$ cat config.mk
export PLATFORM = ihp-sg13g2
export DESIGN_NAME = mem_port_arb
export DESIGN_NICKNAME = d
export VERILOG_FILES = /design/src/rtl/mem_port_arb_pkg.sv /design/src/rtl/mem_port_arb.sv
export SDC_FILE = /design/constraint.sdc
export NUM_CORES = 1
export LEC_CHECK = 0
export BUFFER_PORTS_ARGS = -buffer_cell sg13g2_buf_2
export CAP_MARGIN = 20
export CORE_MARGIN = 24
export CORE_UTILIZATION = 52
export CTS_BUF_LIST = sg13g2_buf_8
export DETAILED_ROUTE_END_ITERATION = 7
export GPL_ROUTABILITY_DRIVEN = 0
export GPL_TIMING_DRIVEN = 0
export PLACE_DENSITY = 0.95
export SKIP_LAST_GASP = 1
export SLEW_MARGIN = 30
export SYNTH_ARGS = -nofsm -noshare
export SYNTH_HDL_FRONTEND = slang
export SYNTH_SLANG_ARGS = --single-unit
$ cat constraint.sdc
create_clock -name iw_clk -period 6.9 [get_ports iw_clk]
set_input_delay 1.38 -clock iw_clk [delete_from_list [all_inputs] [get_ports iw_clk]]
set_output_delay 1.38 -clock iw_clk [all_outputs]
set_load 0.01 [all_outputs]
$ cat src/rtl/mem_port_arb_pkg.sv
// Shared definitions for mem_port_arb: FSM state encoding, address/data width,
// default starvation limit and the load-alignment helper.
package mem_port_arb_pkg;

   localparam int SIZE_ADDR        = 48;
   localparam int STARVE_LIMIT_DEF = 8;

   localparam logic [1:0] ST_IDLE = 2'd0;
   localparam logic [1:0] ST_PEND = 2'd1;
   localparam logic [1:0] ST_ADDR = 2'd2;
   localparam logic [1:0] ST_DATA = 2'd3;

   // 24-bit loads return the low half of the word, zero-extended.
   function automatic logic [SIZE_ADDR-1:0] load_align(input logic [SIZE_ADDR-1:0] word,
                                                       input logic                 is48);
      return is48 ? word : {24'd0, word[23:0]};
   endfunction

endpackage

$ cat src/rtl/mem_port_arb.sv
// Two-port memory arbiter: slots an external request into the MA stage's port schedule.
// Optional starvation relief (forced MA bubble after STARVE_LIMIT waits) under `MEM_ARB_STARVE_EN.
module mem_port_arb
   import mem_port_arb_pkg::*;
#(
   parameter int STARVE_LIMIT = STARVE_LIMIT_DEF
) (
   input  logic                 iw_clk,
   input  logic                 iw_rst,
   output logic                 ow_mem_mp,
   input  logic                 iw_ma_mem_use,
   output logic                 ow_stall_ma,
   input  logic                 iw_ext_valid,
   output logic                 ow_ext_ready,
   input  logic                 iw_ext_we,
   input  logic                 iw_ext_is48,
   input  logic [SIZE_ADDR-1:0] iw_ext_addr,
   input  logic [SIZE_ADDR-1:0] iw_ext_wdata,
   output logic                 ow_ext_rvalid,
   output logic [SIZE_ADDR-1:0] ow_ext_rdata,
   output logic                 ow_xa_en,
   output logic                 ow_xa_port,
   output logic [SIZE_ADDR-1:0] ow_xa_addr,
   output logic                 ow_xd_en,
   output logic                 ow_xd_we,
   output logic                 ow_xd_is48,
   output logic [SIZE_ADDR-1:0] ow_xd_wdata,
   input  logic [SIZE_ADDR-1:0] iw_mem_rdata0,
   input  logic [SIZE_ADDR-1:0] iw_mem_rdata1,
   output logic [1:0]           ow_dbg_state
);

   logic [1:0]           state;
   logic                 mp;
   logic                 port_q;
   logic                 we_q;
   logic                 is48_q;
   logic [SIZE_ADDR-1:0] addr_q;
   logic [SIZE_ADDR-1:0] wdata_q;
   logic                 rvalid_q;
   logic [SIZE_ADDR-1:0] rdata_q;
   logic                 slot_free;
   logic [SIZE_ADDR-1:0] rdata_sel;

`ifdef MEM_ARB_STARVE_EN
   localparam logic [7:0] LIMIT = 8'(STARVE_LIMIT);
   logic [7:0] wait_cnt;

   assign ow_stall_ma = (state == ST_PEND) && (wait_cnt == LIMIT);

   always_ff @(posedge iw_clk or posedge iw_rst) begin
      if (iw_rst) begin
         wait_cnt <= '0;
      end else if (state == ST_IDLE && iw_ext_valid) begin
         wait_cnt <= '0;
      end else if (state == ST_PEND && !slot_free && wait_cnt != LIMIT) begin
         wait_cnt <= wait_cnt + 8'd1;
      end
   end
`else
   // Relief compiled out; the parameter stays referenced so both builds share one interface.
   assign ow_stall_ma = (STARVE_LIMIT > 255) & 1'b0;
`endif

   // Ext handshake: a request transfers on a cycle where iw_ext_valid && ow_ext_ready;
   // ready is high only in IDLE, and the payload must hold steady while valid waits.
   assign ow_ext_ready = (state == ST_IDLE);
   assign slot_free    = !iw_ma_mem_use || ow_stall_ma;
   assign rdata_sel    = port_q ? iw_mem_rdata1 : iw_mem_rdata0;

   assign ow_mem_mp     = mp;
   assign ow_ext_rvalid = rvalid_q;
   assign ow_ext_rdata  = rdata_q;
   assign ow_xa_en      = (state == ST_ADDR);
   assign ow_xa_port    = port_q;
   assign ow_xa_addr    = addr_q;
   assign ow_xd_en      = (state == ST_DATA);
   assign ow_xd_we      = we_q;
   assign ow_xd_is48    = is48_q;
   assign ow_xd_wdata   = wdata_q;
   assign ow_dbg_state  = state;

   // port_q takes mp from the last PEND cycle: two toggles later DATA sees mp == port_q,
   // and in ADDR (one toggle later) the MA-side port !mp equals port_q as well.
   always_ff @(posedge iw_clk or posedge iw_rst) begin
      if (iw_rst) begin
         state    <= ST_IDLE;
         mp       <= 1'b0;
         port_q   <= 1'b0;
         we_q     <= 1'b0;
         is48_q   <= 1'b0;
         addr_q   <= '0;
         wdata_q  <= '0;
         rvalid_q <= 1'b0;
         rdata_q  <= '0;
      end else begin
         mp       <= ~mp;
         rvalid_q <= 1'b0;
         case (state)
            ST_IDLE: begin
               if (iw_ext_valid) begin
                  we_q    <= iw_ext_we;
                  is48_q  <= iw_ext_is48;
                  addr_q  <= iw_ext_addr;
                  wdata_q <= iw_ext_wdata;
                  state   <= ST_PEND;
               end
            end
            ST_PEND: begin
               if (slot_free) begin
                  port_q <= mp;
                  state  <= ST_ADDR;
               end
            end
            ST_ADDR: begin
               state <= ST_DATA;
            end
            default: begin
               if (!we_q) begin
                  rvalid_q <= 1'b1;
                  rdata_q  <= load_align(rdata_sel, is48_q);
               end
               state <= ST_IDLE;
            end
         endcase
      end
   end

endmodule
==> metrics.cfg, run 1 <==
[run_status]
status=complete, but fails checks
violations=max-fanout violations

[floorplan]
die-width_um=197
core_sq_mm=0.0213
initial_core_util_pct=54.0
core.rowCount=38
dieArea_sq_mm=0.0387
io_pins=353
die_height_um=197
n_tap_cell=0

[cells_and_area]
area_delta_synth_final_pct=41.8
num_antenna_cells=0
finalNetCount=1151
final_cells=960
drive_gt1_share_pct=44.9
fillerInstances=823

[worst_setup_path]
path_cells=buf_2 > inv_1 > buf_1 > buf_1 > buf_1 > buf_1 > buf_1
reg2regPathDepth=9
criticalPathCategory=input pin to asynchronous set/reset pin
max_stage_delay_ns=0.27
critical_path_depth=7
required_ns=7.01
crit_top_cell=buf_1
crit_fanout=8
critPathTopFamily=buffers and inverters
cp.arrival_ns=2.52
critPathLaunchType=input pin
path_buf_inv=7
cp-end-kind=asynchronous set/reset pin
crit_slowest_cell=buf_1

[timing]
setup_tns_ns=0
post-route-period-util_pct=35.0
rsz0062_at_grt=false
tightest_slew_ns=0.350
drv_fanout=1
period_minus_slack_ns=2.41
finalMaxSlewViolations=0
timing_hold_violations_final=0
clock.fmax_ghz=0.414
max_slew_margin_pct=86.1
worst_slack_ns=4.49
finalSetupViolCount=0
skew_ns=0.00664

[drt]
maxUsedRoutingLayer=Metal4
routedWlPerCell_um=36.1
drc=0
postRouteAntennaNets=0
routedLengthmetal2_um=18400
firstDrtPassIters=4
dr_wl_metal3_um=15000
vias=5573
via_per_inst=5.81
wl_metal4_um=1310
drt-initial-drc-count=398
wirelength_um=34700

[yosys]
synth_nets=692
syn_inst=494
synth-seq-cells=151
ys_seq_area_share_pct=64.3
syn-cell-area_sq_mm=0.0115
yosys.cell_types.count=20
ys_warn_count=1
synth.avg_cell_area_sq_um=23.3

[pwr]
peakVddDrop_mv=3.62
p_sw_mw=1.01
seqPwrFrac_pct=49.5
p_sw_share_pct=25.9
p_clk_share_pct=20.6
internal_power_mw=2.88
leakage_nw=468
p_comb_share_pct=29.9
powerDensity_mw_per_mm2=239
power_mw=3.89

[clocking]
postCtsSetupRepairBufs=0
cts_resized=0
root_buffer=buf_8
cts_sinks=151
htree_levels=5
clkTransAtPathRegs_ns=0.03
cts_tree=done
cts-hold-fix-buffers=0
cts_inserted_buffers=49
max-clock-path-buffers=3
clk_latency_ns=0.29

[global_routing]
grt_overflow=0
gr-usage-all-layers_pct=11.6
antenna_found_initial=0
first_global_vias=5783
grt_first_pass_wirelength_um=49200
grt_max_degree=17

[hold_path]
hold_depth=1
worst_hold_path_type=flop to flop

[placement]
dp_cells=902
numPortBuffers=351
dp_hpwl_um=28200
pre_cts_ws_ns=4.17

[run]
cap_violations=0

==> registers in the layout, indices dropped and copies added, names as in the netlist <==
signal	count
ow_dbg_state	2
ow_xd_is48	1
ow_xa_port	1
ow_xd_we	1
ow_xd_wdata	48
ow_ext_rdata	48
ow_xa_addr	48
ow_mem_mp	1
ow_ext_rvalid	1
==> metal layers <==
layer,up-vias,GRT usage [%]
Metal4,0,0
Metal5,-,0
Metal1,2749,-
Metal3,177,17.8
Metal2,2647,29.9
==> cell type report <==
cell class | count | area, sq um | share of cell area [%]
Multi-Input combinational cell | 302 | 3560 | 21.8
Sequential cell | 151 | 7400 | 45.4
Tie cell | 1 | 7.26 | 0.0445
Inverter | 4 | 21.8 | 0.134
Buffer | 36 | 515 | 3.16
Timing Repair Buffer | 408 | 3600 | 22.1
Clock inverter | 9 | 49.0 | 0.300
Clock buffer | 49 | 1160 | 7.09
==> cells in the mapped netlist, drive strengths merged <==
master / number / area share [%]
dfrbpq: 151 / 64
mux2: 99 / 16
a21oi: 49 / 3.9
nand2: 49 / 3.1
nor2b: 49 / 3.9
o21ai: 48 / 3.8
buf: 36 / 4.5
inv: 4 / 0.19
nand3b: 2 / 0.22
nor3: 2 / 0.16
and2: 1 / 0.079
nand2b: 1 / 0.079
nor2: 1 / 0.095
or2: 1 / 0.079
tielo: 1 / 0.063
==> logic make-up (layout without fill, tap and decap cells) <==
kind of cell	after synthesis	after routing	share of synthesized area [%]
other	1	1	0.0631
muxes	99	99	15.6
DFF	151	151	64.3
buffers and inverters	40	506	4.67
AOI/OAI and AO/OA	97	97	7.65
and+or+nand+nor	106	106	7.70
==> cells in the final DEF, fill, tap and decap left out, drive strengths merged <==
master  instances
buf           493
dfrbpq        151
mux2           99
nor2b          49
a21oi          49
nand2          49
o21ai          48
inv            13
nand3b          2
nor3            2
nor2            1
and2            1
nand2b          1
or2             1
tielo           1
==> power by group through the flow <==
| stage | Clock, mW | Combinational (mW) | Sequential (mW) |
|---|---|---|---|
| final | 0.801 | 1.16 | 1.93 |
| after global routing | 0.846 | 1.25 | 1.96 |
| after CTS | 0.805 | 1.17 | 1.93 |
| after detailed placement | 0 | 1.16 | 1.93 |
| after global placement | 0 | 1.09 | 1.92 |
| after floorplan | 0 | 0.492 | 2.00 |
==> stage by stage <==
stage / cell area [sq um] / hold WS [ns] / utilization (%)
floorplan: 11500 / 0.265 / -
global placement: 14700 / 0.247 / 68.9
detailed placement: 15100 / 0.264 / 70.9
CTS: 16300 / 0.273 / 76.5
global route: 16300 / 0.284 / 76.5
finish: 16300 / 0.272 / 76.5
==> worst paths after layout <==
| check | to | from | slack (ns) |
|---|---|---|---|
| max in group iw_clk | ow_xa_addr[11]$_DFFE_PP0P_ | iw_ext_valid | 4.52 |
| min in group asynchronous | ow_xa_port$_DFFE_PP0P_ | iw_rst | 1.58 |
| worst min register to register | ow_mem_mp$_DFF_PP0_ | ow_mem_mp$_DFF_PP0_ | 0.27 |
| worst min-delay path | ow_mem_mp$_DFF_PP0_ | ow_mem_mp$_DFF_PP0_ | 0.27 |
| worst max-delay path | ow_xd_wdata[7]$_DFFE_PP0P_ | iw_rst | 4.49 |
| worst max register to register | ow_xa_addr[11]$_DFFE_PP0P_ | ow_dbg_state[0]$_DFFE_PP0P_ | 5.35 |
(Power assumes the default switching activity.)
==> run 2: changes to the inputs <==
--- a/config.mk
+++ b/config.mk
@@ -8,7 +8,7 @@
 export BUFFER_PORTS_ARGS = -buffer_cell sg13g2_buf_2
 export CAP_MARGIN = 20
 export CORE_MARGIN = 24
-export CORE_UTILIZATION = 52
+export CORE_UTILIZATION = 48
 export CTS_BUF_LIST = sg13g2_buf_8
 export DETAILED_ROUTE_END_ITERATION = 7
 export GPL_ROUTABILITY_DRIVEN = 0
==> constraint.sdc (replaced) <==
create_clock -name iw_clk -period 2.42 [get_ports iw_clk]
set_input_delay 0.484 -clock iw_clk [delete_from_list [all_inputs] [get_ports iw_clk]]
set_output_delay 0.484 -clock iw_clk [all_outputs]
set_load 0.01 [all_outputs]
==> metrics.cfg, run 2 (synthesis gave the netlist of run 1 again) <==
[run_status]
status=complete, but fails checks
violations=max-fanout violations

[cells_and_area]
finalNetCount=1152
final_common_cell=buf_2
drive_gt1_share_pct=45.0
post-route-cell-area_sq_mm=0.0163
area_delta_synth_final_pct=41.8
num_antenna_cells=0
final_cell_mix=buf_2, dfrbpq_1, mux2_1
final_cells=961
final_util_pct=69.8

[worst_setup_path]
cp.arrival_ns=1.70
crit_fanout=8
max_stage_delay_ns=0.28
criticalPathCategory=flop to flop
required_ns=2.60
cp-end-kind=flop
critPathTopFamily=buffers and inverters
crit_slowest_cell=buf_1
path_buf_inv=6
path_cells=buf_8 > nor2_2 > nand2_2 > buf_8 > buf_16 > buf_1 > buf_16 > buf_1 > mux2_1
critPathLaunchType=flop

[global_routing]
grt_first_pass_wirelength_um=48500
first_global_vias=5850
top_usage_layer=Metal2
use_metal2_pct=27.2
grt_use_metal3_pct=16.9
use_metal4_pct=0.0955
antenna_found_initial=0
gr-usage-all-layers_pct=10.8
grt_max_degree=17
grt_overflow=0

[timing]
timing_hold_violations_final=0
hold_slack_ns=0.271
rsz0062_at_grt=false
drv_fanout=1
post-route-period-util_pct=63.1
max_slew_margin_pct=86.6
skew_ns=0.00393
clock.fmax_ghz=0.655
finalMaxSlewViolations=0
worst_slack_ns=0.893
period_minus_slack_ns=1.53
finalSetupViolCount=0
tightest_slew_ns=0.335

[drt]
vias=5428
postRouteAntennaNets=0
firstDrtPassIters=4
wirelength_um=34200
via_per_inst=5.65
routedWlPerCell_um=35.6
drt-initial-drc-count=314
drc=0

[floorplan]
io_pins=353
core_sq_mm=0.0234
n_tap_cell=0
dieArea_sq_mm=0.0411
die-width_um=203
core.rowCount=40
die_height_um=203
initial_core_util_pct=49.2

[placement]
numPortBuffers=351
dp_cells=903
dp_hpwl_um=28400
placed_area_sq_mm=0.0151
pre_cts_ws_ns=0.659

[clocking]
cts_resized=0
clk_latency_ns=0.30
clkTransAtPathRegs_ns=0.03
cts-hold-fix-buffers=0
cts_inserted_buffers=49
htree_levels=5
max-clock-path-buffers=3
root_buffer=buf_8
postCtsSetupRepairBufs=0
cts_tree=done
cts_sinks=151

[run]
cap_violations=0

[pwr]
powerDensity_mw_per_mm2=677
peakVddDrop_mv=10.2
leakage_nw=589

[hold_path]
worst_hold_path_type=flop to flop

## run 2: per-layer routing
layer,share of wire [%],wire [um]
Metal2,54,18400
Metal3,44,15200
Metal4,2.0,688
Metal5,0,0
## run 2: final timing paths
| check | start | end | slack, ns | cells after the start |
|---|---|---|---|---|
| hold / removal | ow_mem_mp$_DFF_PP0_ | ow_mem_mp$_DFF_PP0_ | 0.27 | 1 |
| min in group asynchronous | iw_rst | ow_xd_wdata[14]$_DFFE_PP0P_ | 0.72 | 4 |
| max in group asynchronous | iw_rst | ow_ext_rdata[1]$_DFFE_PP0P_ | 1.12 | 6 |
| hold reg to reg | ow_mem_mp$_DFF_PP0_ | ow_mem_mp$_DFF_PP0_ | 0.27 | 1 |
| setup reg to reg | ow_dbg_state[1]$_DFFE_PP0P_ | ow_xa_addr[8]$_DFFE_PP0P_ | 0.89 | 9 |
| setup / recovery | ow_dbg_state[1]$_DFFE_PP0P_ | ow_xa_addr[8]$_DFFE_PP0P_ | 0.89 | 9 |
## run 2: worst register-to-register path: stages, from the launching register on
cell and delay (ns):
dfrbpq_1 0.20, buf_8 0.10, nor2_2 0.04, nand2_2 0.04, buf_8 0.09, buf_16 0.07, buf_1 0.28, buf_16 0.16
buf_1 0.20, mux2_1 0.22
## run 2: report_power, final
part,internal (mW),total (mW),switching (mW)
clock,1.49,2.26,0.768
combinational,1.66,3.31,1.65
sequential,5.07,5.47,0.400
## run 2: through the flow
stage	setup TNS, ns	power (mW)
2_1_floorplan	0	7.08
3_3_place_gp	-13.27	8.57
3_5_place_dp	0	8.79
4_1_cts	0	11.1
5_1_grt	0	11.5
6_report	0	11.0
## run 2: cell type report
class / instances / area, sq um
sequential: 151 / 7400
inverter: 4 / 23.6
clock buffer: 49 / 1160
timing repair buffer: 409 / 3610
tie: 1 / 7.26
multi-input combinational: 302 / 3560
fill: 1026 / 7050
clock inverter: 9 / 49.0
buffer: 36 / 515
==> run 3: changes to the inputs <==
==> constraint.sdc (replaced) <==
create_clock -name iw_clk -period 1.5 [get_ports iw_clk]
set_input_delay 0.3 -clock iw_clk [delete_from_list [all_inputs] [get_ports iw_clk]]
set_output_delay 0.3 -clock iw_clk [all_outputs]
set_load 0.01 [all_outputs]
==> metrics.cfg, run 3 (synthesis gave the netlist of run 1 again) <==
[worst_setup_path]
path_cells=buf_8 > nor2_2 > nand2_2 > buf_8 > buf_16 > buf_2 > buf_16 > buf_1 > mux2_1
required_ns=1.68
criticalPathCategory=flop to flop
cp-end-kind=flop
critPathLaunchType=flop
crit_start=ow_dbg_state[0]$_DFFE_PP0P_
path_buf_inv=6
max_stage_delay_ns=0.22
cp.arrival_ns=1.57
r2r-start=ow_dbg_state[0]$_DFFE_PP0P_
crit_fanout=8
critPathTopFamily=buffers and inverters
crit_slowest_cell=mux2_1

[clocking]
cts_sinks=151
clk_latency_ns=0.30
cts_inserted_buffers=49
cts-hold-fix-buffers=0
cts_tree=done
clkTransAtPathRegs_ns=0.03
max-clock-path-buffers=3
htree_levels=5
root_buffer=buf_8

[timing]
hold_slack_ns=0.189
clock.fmax_ghz=0.719
post-route-period-util_pct=92.7
worst_slack_ns=0.109
timing_hold_violations_final=0
tightest_slew_ns=0.250
skew_ns=0.00500
finalMaxSlewViolations=0
finalSetupViolCount=0
period_minus_slack_ns=1.39
setup_tns_ns=0
max_slew_margin_pct=90.0
rsz0062_at_grt=false
drv_fanout=1

[drt]
firstDrtPassIters=4
wl_metal4_um=716
via_per_inst=5.53
postRouteAntennaNets=0
drc=0
wirelength_um=33500
routedLengthmetal2_um=17900
routedWlPerCell_um=34.9
dr_wl_metal3_um=14900
vias=5320
drt-initial-drc-count=260

[floorplan]
core_sq_mm=0.0234
initial_core_util_pct=49.2
n_tap_cell=0
io_pins=353
die-width_um=203
core.rowCount=40
dieArea_sq_mm=0.0411
die_height_um=203

[pwr]
seqPwrFrac_pct=49.8
p_sw_mw=4.49
p_sw_share_pct=25.3
power_mw=17.8
p_clk_share_pct=20.6
p_comb_share_pct=29.6
peakVddDrop_mv=9.47
powerDensity_mw_per_mm2=1090
internal_power_mw=13.3
leakage_nw=588

[placement]
placed_area_sq_mm=0.0151
numPortBuffers=351
dp_hpwl_um=27900
pre_cts_ws_ns=-0.0882
dp_cells=904

[cells_and_area]
drive_gt1_share_pct=45.0
area_delta_synth_final_pct=41.9
final_cells=962
num_antenna_cells=0
final_util_pct=69.9
finalNetCount=1153
final_common_cell=buf_2
post-route-cell-area_sq_mm=0.0163
final_cell_mix=buf_2, dfrbpq_1, mux2_1

[global_routing]
first_global_vias=5815
grt_overflow=0
gr-usage-all-layers_pct=10.7
grt_max_degree=17
grt_first_pass_wirelength_um=48000
antenna_found_initial=0

[run]
cap_violations=0

[run_status]
status=complete, but fails checks
violations=max-fanout violations

[hold_path]
worst_hold_path_type=input pin to flop
min_from=iw_ext_addr[12]

## run 3: cell types whose count changed in the layout (fill, tap and decap cells not counted)
cell and delta:
inv_2 -1, inv_4 +1, buf_2 +1
## run 3: repair_timing
action                     CTS  global route
setup buffers                0             0
resized for setup            1             0
setup endpoints to repair   16             0
## run 3: routing by layer
| metal | share of wire (%) | vias to the layer above | GRT usage [%] |
|---|---|---|---|
| Metal3 | 45 | 92 | 17.0 |
| Metal4 | 2.1 | 0 | 0.159 |
| Metal2 | 53 | 2476 | 26.5 |
| Metal5 | 0 | - | 0 |
| Metal1 | - | 2752 | - |
## run 3: path summary, 6_finish.rpt
path / endpoint / slack (ns) / cells after the start
setup / recovery: ow_xa_addr[7]$_DFFE_PP0P_ / 0.11 / 9
hold / removal: ow_xa_addr[12]$_DFFE_PP0P_ / 0.19 / 2
setup reg to reg: ow_xa_addr[7]$_DFFE_PP0P_ / 0.11 / 9
hold reg to reg: ow_mem_mp$_DFF_PP0_ / 0.27 / 1
max in group asynchronous: ow_xd_wdata[1]$_DFFE_PP0P_ / 0.24 / 7
min in group asynchronous: ow_xd_we$_DFFE_PP0P_ / 0.50 / 4
## run 3: final cells by class
type / instances / area, sq um
Buffer: 36 / 515
Clock buffer: 49 / 1160
Clock inverter: 9 / 49.0
Fill cell: 1028 / 7040
Inverter: 4 / 27.2
Multi-Input combinational cell: 302 / 3560
Sequential cell: 151 / 7400
Tie cell: 1 / 7.26
Timing Repair Buffer: 410 / 3610
## run 3: power by group through the flow
| stage | combinational [mW] | clock [mW] | sequential, mW |
|---|---|---|---|
| 2_1_floorplan | 2.26 | 0 | 9.15 |
| 3_3_place_gp | 5.03 | 0 | 8.78 |
| 3_5_place_dp | 5.29 | 0 | 8.87 |
| 4_1_cts | 5.31 | 3.68 | 8.86 |
| 5_1_grt | 5.68 | 3.87 | 8.99 |
| 6_report | 5.26 | 3.66 | 8.84 |
## run 3: worst register-to-register path, stage by stage (launching register included)
cell and delay, ns:
dfrbpq_1 0.20, buf_8 0.10, nor2_2 0.04, nand2_2 0.04, buf_8 0.09, buf_16 0.07
buf_2 0.17, buf_16 0.12, buf_1 0.22, mux2_1 0.22
